===== src/rtl/fifo_nibble_reader.sv =====
// Read-side controller for a 4-bit tristate-output FIFO: drains nibbles,
// packs pairs into bytes, and flushes a lone nibble after an idle timeout.
module fifo_nibble_reader #(
  parameter int RD_LAT    = 1,
  parameter int TIMEOUT   = 16,
  parameter bit MSN_FIRST = 1'b1
) (
  input  logic       clk_in,
  input  logic       rst,
  input  logic       enable,
  input  logic       fifo_empty,
  input  logic [3:0] fifo_data,
  output logic       fifo_rd,
  output logic       fifo_status,
  output logic [7:0] out_data,
  output logic       out_valid,
  input  logic       out_ready,
  output logic       out_partial,
  output logic       nib_held
);

  typedef enum logic [2:0] {IDLE, TURN, READ, WAIT, CAPT, OUT} state_t;

  // WAIT runs RD_LAT-1 cycles, counting 0 .. RD_LAT-2.
  localparam logic [1:0] WAIT_LAST = 2'(RD_LAT - 2);
  localparam logic [7:0] TO_LAST   = 8'(TIMEOUT - 1);

  state_t     state, state_d;
  logic [1:0] wait_cnt, wait_d;
  logic [7:0] to_cnt, to_d;
  logic [3:0] held_nib, held_d;
  logic [7:0] data_d;
  logic       valid_d, partial_d, nib_held_d;
  logic [7:0] full_byte, partial_byte;

  // The first nibble read lands in the upper half when MSN_FIRST is set.
  assign full_byte    = MSN_FIRST ? {held_nib, fifo_data} : {fifo_data, held_nib};
  assign partial_byte = MSN_FIRST ? {held_nib, 4'h0}      : {4'h0, held_nib};

  always_ff @(posedge clk_in or negedge rst) begin
    if (!rst) begin
      state       <= IDLE;
      wait_cnt    <= '0;
      to_cnt      <= '0;
      held_nib    <= '0;
      out_data    <= '0;
      out_valid   <= 1'b0;
      out_partial <= 1'b0;
      nib_held    <= 1'b0;
    end else begin
      // NOTE: non-blocking assignments so every register updates from pre-edge values.
      state       <= state_d;
      wait_cnt    <= wait_d;
      to_cnt      <= to_d;
      held_nib    <= held_d;
      out_data    <= data_d;
      out_valid   <= valid_d;
      out_partial <= partial_d;
      nib_held    <= nib_held_d;
    end
  end

  always_comb begin
    // NOTE: every output of this block gets a default first so no latch is inferred.
    state_d     = state;
    wait_d      = wait_cnt;
    to_d        = to_cnt;
    held_d      = held_nib;
    data_d      = out_data;
    valid_d     = out_valid;
    partial_d   = out_partial;
    nib_held_d  = nib_held;
    fifo_rd     = 1'b0;
    fifo_status = 1'b1;

    unique case (state)
      IDLE: begin
        if (enable && !fifo_empty && !out_valid) begin
          state_d = TURN;
          to_d    = '0;
        end else if (nib_held && fifo_empty) begin
          if (to_cnt == TO_LAST) begin
            to_d       = '0;
            data_d     = partial_byte;
            valid_d    = 1'b1;
            partial_d  = 1'b1;
            nib_held_d = 1'b0;
            state_d    = OUT;
          end else begin
            to_d = to_cnt + 8'd1;
          end
        end else begin
          to_d = '0;
        end
      end

      TURN: begin
        // Bus turnaround; give up early if the FIFO drained meanwhile.
        fifo_status = 1'b0;
        state_d     = fifo_empty ? IDLE : READ;
      end

      READ: begin
        fifo_status = 1'b0;
        if (fifo_empty) begin
          state_d = IDLE;
        end else begin
          fifo_rd = 1'b1;
          wait_d  = '0;
          state_d = (RD_LAT == 1) ? CAPT : WAIT;
        end
      end

      WAIT: begin
        fifo_status = 1'b0;
        if (wait_cnt == WAIT_LAST) state_d = CAPT;
        else                       wait_d  = wait_cnt + 2'd1;
      end

      CAPT: begin
        // fifo_data is only ever looked at here.
        fifo_status = 1'b0;
        to_d        = '0;
        if (nib_held) begin
          data_d     = full_byte;
          valid_d    = 1'b1;
          partial_d  = 1'b0;
          nib_held_d = 1'b0;
          state_d    = OUT;
        end else begin
          held_d     = fifo_data;
          nib_held_d = 1'b1;
          state_d    = IDLE;
        end
      end

      OUT: begin
        if (out_ready) begin
          valid_d   = 1'b0;
          partial_d = 1'b0;
          state_d   = IDLE;
        end
      end

      default: state_d = IDLE;
    endcase
  end

endmodule

===== config.mk =====
export PLATFORM = ihp-sg13g2
export DESIGN_NAME = fifo_nibble_reader
export DESIGN_NICKNAME = d
export VERILOG_FILES = /design/src/rtl/fifo_nibble_reader.sv
export SDC_FILE = /design/constraint.sdc
export NUM_CORES = 1
export LEC_CHECK = 0
export ABC_AREA = 1
export BUFFER_PORTS_ARGS = -buffer_cell sg13g2_buf_2
export CAP_MARGIN = 20
export CELL_PAD_IN_SITES_DETAIL_PLACEMENT = 1
export CELL_PAD_IN_SITES_GLOBAL_PLACEMENT = 2
export CORE_AREA = 18 18 101 104
export DETAILED_ROUTE_END_ITERATION = 8
export DIE_AREA = 0 0 119 122
export PLACE_DENSITY = 0.9
export REMOVE_ABC_BUFFERS = 1
export SLEW_MARGIN = 40
export SYNTH_ARGS = -nofsm -noshare
export SYNTH_HDL_FRONTEND = slang
export SYNTH_SLANG_ARGS = --single-unit

===== constraint.sdc =====
create_clock -name clk_in -period 1.3 [get_ports clk_in]
set_clock_uncertainty 0.1 [all_clocks]
set_input_delay 0.325 -clock clk_in [delete_from_list [all_inputs] [get_ports clk_in]]
set_output_delay 0.325 -clock clk_in [all_outputs]
set_load 0.005 [all_outputs]

# Yosys cells after proc, flatten, opt, wreduce, memory -nomap -nowiden
# Index checks and enable logic that the tools add are counted.
# Widths: inputs -> output; s select.
[word_totals]
register_bits = 28
input_bits = 9
wordCells = 81
out_inout_bits = 13
[classes]
n_mux = 37
bitwise_logic = 1
n_addsub = 2
reduce_logical = 16
n_eq_ne = 17
[op_table]
columns = ["op", "n"]
rows = [
  ["$mux 8", 7],
  ["$pmux 8 s2", 2],
  ["$mux 3", 7],
  ["$pmux 3 s6", 1],
  ["$ne 2x2->1 const B", 8],
  ["$mux 1", 13],
  ["$add 8x1->8 const B", 1],
  ["$eq 8x4->1 const B", 1],
  ["$reduce_and 4->1", 2],
  ["$eq 3x2->1 const B", 2],
  ["$eq 3x3->1 const B", 2],
  ["$mux 2", 3],
  ["$ne 3x3->1 const B", 2],
  ["$pmux 1 s3", 2],
  ["$reduce_and 6->1", 1],
  ["$reduce_and 5->1", 1],
  ["$pmux 2 s2", 1],
  ["$reduce_bool 2->1", 2],
  ["$reduce_or 4->1", 1],
  ["$eq 3x1->1 const B", 1],
  ["$logic_and 1x1->1", 3],
  ["$logic_not 3->1", 1],
  ["$reduce_and 3->1", 1],
  ["$reduce_bool 3->1", 1],
  ["6 further kinds", 7],
]

# Logic depth before layout (Yosys ltp)
# Gate-level depths: netlist (run 1).
[depth]
ltp_word = 5
depth_mapped = 9

# Worst setup path after synthesis (run 1)
# OpenSTA, ideal clock, no wires.
[synth_timing]
path_kind = "register -> register"
from = "register state[1]"
to = "register to_cnt[7]"
stages_incl_launch_ff = 8
arrival_ns = 0.798
setup_ns = 0.119
required_time_ns = 1.081
slack_ns = 0.283
period_less_slack_ns = 1.017
n_path_buf = 1
cell_sequence = "dfrbpq_1 -> nor2_2 -> buf_8 -> nand3_1 -> nor3_2 -> nand2_2 -> nand2_2 -> nor2b_2"
[synth_via]
elab_chain_len = 2
elab_cells_between_ends = 4
cone_classes = "1 x eq/ne; 1 x mux; 2 x reduce/logical"
[synth_rtl]
columns = ["element", "line_no", "text"]
rows = [
  ["from (decl)", "28", "state_t state, state_d;"],
  ["from (signal assigned)", "52", "state <= state_d;"],
  ["$eq 3x3->1 / $logic_not 3->1 (equally long branches)", "76", "unique case (state)"],
  ["$pmux 8 s2 / $reduce_bool 2->1 (equally long branches)", "--", ""],
  ["to (signal assigned)", "54", "to_cnt <= to_d;"],
  ["to (decl)", "30", "logic [7:0] to_cnt, to_d;"],
]
# Several ways; a longest one is shown, not always the timed one.
# A chain may end at the register's enable or synchronous reset.

# Worst setup path after layout (run 1)
[layout_timing]
from = "register state[1]"
to = "output port fifo_status"
[layout_via]
elab_chain_len = 3
elab_cells_between_ends = 6
cone_classes = "4 x eq/ne; 1 x mux; 1 x reduce/logical"
[layout_rtl]
columns = ["element", "line_no", "text"]
rows = [
  ["$eq 3x3->1 (tied with other cells)", "76", ""],
  ["$reduce_or 4->1 (no line) *", "--", ""],
  ["$mux 1 *", "76", ""],
  ["to (decl)", "14", "output logic fifo_status,"],
]
# Mark *: on every way between the ends. The rest lies on a longest branch, timed or not.

==> out/results.ini, run 1 <==
[cts]
h-tree-depth = 2
cts_tree = built
hold_buffers = 0
clkTransAtPathRegs_ps = 50
cts_buffers = 5
clkSinkCount = 28
root_buffer = buf_4
insertion_delay_ps = 200
cts_buffer_depth = 2

[critical_path]
endpoint_kind = output port
worst_setup_path_start_kind = flop
crit_type = reg -> out
arrival_ps = 820
r2r_cells = 7
r2r-end = to_cnt[7]
crit_path_start = state[1]
slowest_delay_ps = 210
cp_data_required_time_ps = 880
critPathBufInv = 2
crit_family = buffers and inverters
path_max_fanout = 5
critPathSlowestCell = dfrbpq_2
crit_chain = nor2_2, buf_8, xnor2_1, buf_2
r2r-start = state[1]
regToRegSetupSlack_ps = 80

[finish]
final_cells = 191
finalInstanceArea_um2 = 2830
area_delta_synth_final_pct = 14.6
utilization_pct = 41.2
drive_gt1_share_pct = 24.1
diodes = 0
num-nets-final = 202

[power_and_ir_drop]
leakagePower_nw = 245
p_per_area_nw_per_um2 = 1090
peakVddDrop_uv = 5430

[outcome]
status = finished, final reports clean

[worst_hold_path]
hp-class = reg -> reg
hold_path_startpoint = out_data[4]
holdPathEnd = out_data[4]
min_path_cells = 2

[global_routing]
grtUsageTotal_pct = 4.82
grt-ovfl-total = 0
grt_pass1_wl_um = 7620
antenna_found_initial = 0
grt_pass1_vias = 1218
grt_max_degree = 9

[placed_design]
port-buffer-count = 21
dp_hpwl_um = 3540
dp_slack_ps = 53.2
dp.cells = 181
gp_congestion = 0.453
dpl_cell_area_um2 = 2690

[timing]
max_freq_mhz = 803
relSlewSlack_pct = 90.8
worst_slack_ps = 54.2
min_period_ps = 1250
period_share_pct = 95.8
hold_viol_final = 0
drv_fanout = 0
drv_slew = 0
finalSetupViolations = 0
tightest_slew_ps = 231

[yosys]
syn_inst = 153
synth_area_um2 = 2470
synth_warnings = 1
ys_seq_area_share_pct = 55.6
syn_avg_cell_area_um2 = 16.1
yosysUniqueCellTypes = 25
ys_seq_elements = 28

[floorplan]
core_area_um2 = 6870
num_rows = 22
die_h_um = 122
num_io_pins = 22
dieWidth_um = 119
start_util_pct = 35.9
dieArea_um2 = 14500
taps = 0

[drt]
drt_iter0_drc = 60
drcViolationCount = 0
vias_per_cell = 6.10
dr.pass1.iters = 4
vias = 1165
antenna_left = 0
drt-wirelength-per-cell_um = 24.5
wirelength_um = 4680

[flow_run]
maxCapViolCount = 0

==> state kept, by name, indices dropped and copies added, names as in the netlist <==
| register | flops |
|---|---|
| out_valid | 1 |
| to_cnt | 8 |
| out_data | 8 |
| state | 3 |
| held_nib | 4 |
| nib_held | 1 |
| out_partial | 1 |
| wait_cnt | 2 |
==> area by class of cell <==
cell class | instances | area (um^2)
inverters | 21 | 118
clock buffers | 5 | 72.6
flip-flops and latches | 28 | 1380
fillers | 496 | 4040
repair buffers | 36 | 318
multi-input cells | 101 | 942
==> repair_timing <==
action / 4_1_cts / 5_1_grt
setup buffers: 0 / 5
gates resized for setup: 3 / 5
pin swaps: 0 / 1
setup endpoints to repair: 2 / 13
==> stage by stage <==
step                setup TNS (ps)  hold WS, ps  power (mW)
floorplan                        0          164        2.30
global placement                 0          175        2.67
detailed placement               0          183        2.71
CTS                              0          198        3.07
global route                 -12.4          210        3.30
finish                           0          195        3.09
==> placed cells by master, fill, tap and decap left out, types with 5 or more instances in the layout <==
cell type   n
a21oi_1     6
nor3_1      6
nor2_1      8
inv_1      19
nand3_1    12
nand4_1     5
buf_4       5
nand2_1    32
dfrbpq_1   24
buf_1      13
nand2_2     6
o21ai_1     7
buf_2      22
==> routing by layer <==
metal	wire, um	track usage [%]
Metal5	0	0
Metal4	88	0
Metal3	2060	7.26
Metal2	2530	12.8
==> cells in the mapped netlist, drive strengths merged <==
library cell  instances  share of area [%]
a21o                  1               0.51
nand2b                1               0.37
dfrbpq               28                 56
nand2                38                 12
a21oi                 6                2.2
buf                   3                1.8
xnor2                 1               0.59
inv                  21                4.7
and2                  1               0.37
nor3                  8                3.2
nor2                 10                3.2
nand3                12                4.4
mux2                  4                2.9
nand4                 5                2.2
o21ai                 7                2.6
nor2b                 4                1.8
nor4                  2               0.88
nand3b                1               0.51
==> how the worst max path moves through the flow <==
| stage | cells past startpoint | end | slack [ps] |
|---|---|---|---|
| after floorplan | 7 | out_valid | 250 |
| after global placement | 5 | fifo_rd | 90 |
| after detailed placement | 9 | out_data[1] | 50 |
| after CTS | 4 | fifo_status | 0.3 |
| after global routing | 4 | fifo_status | -8 |
| final | 4 | fifo_status | 50 |
==> worst reg2reg max path, delay by kind of cell, from the launching register on <==
kind / cells / stage delay [ps]
flops: 1 / 210
buf+inv: 1 / 120
simple gates: 6 / 680
==> where the power goes <==
part	total, mW	switching [mW]	internal [mW]
combinational	0.986	0.552	0.433
clock	0.318	0.175	0.142
sequential	1.78	0.150	1.63
==> logic make-up (layout without fill, tap and decap cells) <==
| group | Yosys count | after routing | share of synthesized area [%] |
|---|---|---|---|
| AO/OA/AOI/OAI | 14 | 14 | 5.29 |
| flip-flops | 28 | 28 | 55.6 |
| buffers and inverters | 24 | 62 | 6.54 |
| multiplexers | 4 | 4 | 2.94 |
| XOR/XNOR | 1 | 1 | 0.588 |
| AND/OR/NAND/NOR | 82 | 82 | 29.0 |
(Power assumes the default switching activity.)
==> inputs of run 2 (changes only) <==
==> constraint.sdc (replaced) <==
create_clock -name clk_in -period 1.3 [get_ports clk_in]
set_clock_uncertainty 0.1 [all_clocks]
set_input_delay 0 -clock clk_in [delete_from_list [all_inputs] [get_ports clk_in]]
set_output_delay 0 -clock clk_in [all_outputs]
set_load 0.005 [all_outputs]
==> run 2 against run 1 <==
Effect of this change:
- global-route usage shrank 0.14 points
- design area grew 2.7%
- register-to-register slack is essentially flat
- final cell count grew 2.6%
- combinational power shrank 6.0%
- via count shrank 3.0%
- sequential cell count is the same
- sequential power is essentially flat
- critical path type is now reg -> reg
- highest routed layer unchanged
==> out/results.ini, run 2 (synthesis gave the netlist of run 1 again) <==
[timing]
tightest_slew_ps = 229
period_share_pct = 93.6
drv_slew = 0
max_freq_mhz = 821
min_period_ps = 1220
finalSetupViolations = 0
fin_setup_tns_ps = 0
relSlewSlack_pct = 90.9
hold_viol_final = 0
drv_fanout = 0

[floorplan]
core_area_um2 = 6870
dieWidth_um = 119
num_rows = 22
die_h_um = 122
num_io_pins = 22
dieArea_um2 = 14500
taps = 0
start_util_pct = 35.9

[global_routing]
grt_max_degree = 9
grt-ovfl-total = 0
grt_pass1_wl_um = 7350
antenna_found_initial = 0
grt_pass1_vias = 1208
grtUsageTotal_pct = 4.68

[outcome]
status = finished, final reports clean

[placed_design]
dp_hpwl_um = 3630
port-buffer-count = 21
gp_congestion = 0.453

[drt]
antenna_left = 0
drcViolationCount = 0
drt_iter0_drc = 82
dr.pass1.iters = 4
drt-wirelength-per-cell_um = 23.4
vias_per_cell = 5.77
wirelength_um = 4590
vias = 1130

[critical_path]
cp_data_required_time_ps = 1280
regToRegSetupSlack_ps = 80
endpoint_kind = flop
r2r-end = out_data[5]
crit_type = reg -> reg
r2r-start = to_cnt[1]
worst_setup_path_start_kind = flop
path_max_fanout = 8
arrival_ps = 1200
r2r_cells = 10

[finish]
area_delta_synth_final_pct = 17.7
top_regs = out_data: 8 flops, to_cnt: 8 flops, held_nib: 4 flops
final_common_cell = nand2_1
num-nets-final = 207
diodes = 0
drive_gt1_share_pct = 21.9
final_cell_mix = 32 x nand2_1, 27 x dfrbpq_1, 24 x buf_2, 20 x inv_1, 12 x nand3_1

[cts]
clkSinkCount = 28
cts_buffer_depth = 2
clkTransAtPathRegs_ps = 50
cts_buffers = 5
cts_tree = built
h-tree-depth = 2
insertion_delay_ps = 200
root_buffer = buf_4

[power_and_ir_drop]
leakagePower_nw = 242
peakVddDrop_uv = 6940
p_per_area_nw_per_um2 = 1040
power_mw = 3.02

[flow_run]
maxCapViolCount = 0

[worst_hold_path]
min_path_cells = 7
hold_path_startpoint = enable
holdPathEnd = state[0]
hp-class = in -> reg

[run 2: final cells by class]
class	instances	area, um^2
fillers	498	3960
flip-flops and latches	28	1370
multi-input cells	101	938
repair buffers	41	405
inverters	21	116
clock buffers	5	72.6
[run 2: what timing repair did]
item / in CTS / in global routing
setup endpoints to repair: 0 / 9
resized for setup: 0 / 3
endpoints found under the hold margin: 14 / 0
setup buffers: 0 / 2
hold buffers: 7 / 0
[run 2: report_power, final]
| part | switching [mW] | total [mW] | internal, mW |
|---|---|---|---|
| clock network | 0.180 | 0.323 | 0.143 |
| logic | 0.529 | 0.927 | 0.398 |
| registers | 0.143 | 1.77 | 1.63 |
| total | 0.851 | 3.02 | 2.17 |
[run 2: worst max path at each step]
stage | from | to | slack (ps)
after global placement | to_cnt[1] | out_data[4] | 120
after global routing | to_cnt[1] | out_data[5] | -5
after detailed placement | to_cnt[1] | out_data[5] | 60
final | to_cnt[1] | out_data[5] | 80
after CTS | to_cnt[1] | out_data[5] | 40
after floorplan | state[1] | out_valid | 250
[run 2: critical path: stages (launching register included)]
cell and delay (ps):
dfrbpq_1 220, nand2_2 70, nor2b_2 110, nand2_1 80
nor2_2 70, nand2_2 80, nand2_2 90, nand2_2 60
buf_2 120, nand2_1 50, nand2_1 40
[run 2: metrics by stage]
| step | utilization (%) | instances | setup WS, ps | instance area [um^2] | hold slack [ps] |
|---|---|---|---|---|---|
| floorplan | - | 150 | 247 | 2420 | -2.99 |
| global placement | 39.3 | 182 | 121 | 2700 | 103 |
| detailed placement | 39.3 | 182 | 58.7 | 2700 | 107 |
| CTS | 42.0 | 194 | 37.5 | 2880 | 102 |
| global route | 42.3 | 196 | -4.60 | 2900 | 131 |
| finish | 42.3 | 196 | 82.7 | 2900 | 103 |
[run 2: per-layer routing]
layer / wire length (um) / vias to the layer above / track usage [%] / part of all wire [%]
Metal1: - / 610 / - / -
Metal2: 2500 / 510 / 12.3 / 54
Metal3: 2050 / 10 / 7.18 / 45
Metal4: 40 / 0 / 0 / 0.87
Metal5: 0 / - / 0 / 0
==> inputs of run 3 (changes only) <==
Settings changed: BUFFER_PORTS_ARGS -buffer_cell sg13g2_buf_2 to -buffer_cell sg13g2_buf_4, CORE_AREA 18 18 101 104 to 18 18 100 103, CTS_BUF_LIST set to sg13g2_buf_2 sg13g2_buf_4 sg13g2_buf_8, DIE_AREA 0 0 119 122 to 0 0 118 121, PLACE_DENSITY 0.9 to 0.92.
==> run 3 against run 2 <==
Effect of this change:
- wire length about the same
- clock power down 3%
- fmax up 0.90%
- largest power group unchanged
- critical path depth down 3
- setup slack better by 11 ps
- total power up 3.6%
==> out/results.ini, run 3 (synthesis gave the netlist of run 1 again) <==
[outcome]
status = finished, final reports clean

[cts]
cts_buffer_depth = 2
clkTransAtPathRegs_ps = 50
root_buffer = buf_4
cts_buffers = 5
cts_tree = built
h-tree-depth = 2
clkSinkCount = 28
insertion_delay_ps = 190

[drt]
antenna_left = 0
drcViolationCount = 0
vias_per_cell = 5.73
wl_metal3_um = 1940
drt-wirelength-per-cell_um = 23.5
dr_wl_metal4_um = 46
drt_iter0_drc = 48
wirelength_um = 4590
wl_metal2_um = 2600
vias = 1118
dr.pass1.iters = 4

[floorplan]
num_rows = 22
dieArea_um2 = 14300
taps = 0
core_area_um2 = 6790
start_util_pct = 36.4
dieWidth_um = 118
num_io_pins = 22
die_h_um = 121

[finish]
drive_gt1_share_pct = 21.5
area_delta_synth_final_pct = 21.9
final_cells = 195
diodes = 0
final_cell_mix = 32 x nand2_1, 26 x buf_4, 26 x dfrbpq_1, 20 x inv_1, 12 x nand3_1
final_common_cell = nand2_1
num-nets-final = 206
fillers = 464
finalInstanceArea_um2 = 3010
top_regs = out_data: 8 flops, to_cnt: 8 flops, held_nib: 4 flops
utilization_pct = 44.3

[timing]
period_share_pct = 92.8
fin_setup_tns_ps = 0
tightest_slew_ps = 217
worst_slack_ps = 93.5
relSlewSlack_pct = 91.3
drv_slew = 0
hold_viol_final = 0
whs_ps = 123
finalSetupViolations = 0
drv_fanout = 0
max_freq_mhz = 829
min_period_ps = 1210

[worst_hold_path]
hp-class = in -> reg
min_path_cells = 7
holdPathEnd = state[0]
hold_path_startpoint = enable

[critical_path]
worst_setup_path_start_kind = flop
r2r_cells = 7
arrival_ps = 1190
endpoint_kind = flop
cp_data_required_time_ps = 1280
r2r-start = state[0]
crit_path_start = state[0]
r2r-end = to_cnt[7]
path_max_fanout = 6
regToRegSetupSlack_ps = 90
crit_type = reg -> reg

[power_and_ir_drop]
leakagePower_nw = 236
p_per_area_nw_per_um2 = 1040
peakVddDrop_uv = 6840
power_mw = 3.13

[global_routing]
grtUsageTotal_pct = 4.87
grt_pass1_vias = 1231
grt_max_degree = 9
grt-ovfl-total = 0
antenna_found_initial = 0
grt_pass1_wl_um = 7610

[placed_design]
dp.cells = 179
port-buffer-count = 21
dp_slack_ps = 106
dpl_cell_area_um2 = 2790
dp_hpwl_um = 3630
gp_congestion = 0.459

[flow_run]
maxCapViolCount = 0

## run 3: cell types whose count changed in the layout (fill, tap and decap cells not counted), sizes merged
| cell | delta |
|---|---|
| buf | -1 |
## run 3: cell type report
| cell class | instances | area [um^2] | share of cell area [%] |
|---|---|---|---|
| inverters | 21 | 116 | 3.86 |
| repair buffers | 40 | 510 | 16.9 |
| flip-flops and latches | 28 | 1380 | 45.7 |
| multi-input cells | 101 | 934 | 31.1 |
| clock buffers | 5 | 72.6 | 2.41 |
## run 3: per-layer routing
layer / part of all wire (%) / up-vias / GRT usage [%]
Metal1: - / 605 / -
Metal2: 57 / 503 / 13.2
Metal3: 42 / 10 / 7.16
Metal4: 1.0 / 0 / 0
Metal5: 0 / - / 0
## run 3: worst max path at each step
| stage | slack [ps] | to | cells after the start |
|---|---|---|---|
| after global placement | 150 | held_nib[1] | 5 |
| after floorplan | 250 | out_valid | 7 |
| after detailed placement | 110 | held_nib[2] | 5 |
| after CTS | 80 | out_data[7] | 9 |
| final | 90 | to_cnt[7] | 7 |
| after global routing | -10 | to_cnt[7] | 7 |
## run 3: power by group
part	internal [mW]	total (mW)	switching, mW
Sequential	1.63	1.78	0.153
Clock	0.142	0.312	0.170
Combinational	0.501	1.03	0.533
Total	2.27	3.13	0.855
## run 3: worst max-delay path, stage by stage (launching register included)
cell      delay [ps]
dfrbpq_1         210
nor2_2           130
buf_2            110
nand3_1          150
nor3_2           180
nand2_2           90
nand2_2           40
nor2b_2           90
## run 3: repair_timing
item                                    4_1_cts  5_1_grt
hold buffers                                  7        0
setup buffers                                 0        4
resized for setup                             0        2
endpoints found under the hold margin        14        0
endpoints found under the setup margin        0       14
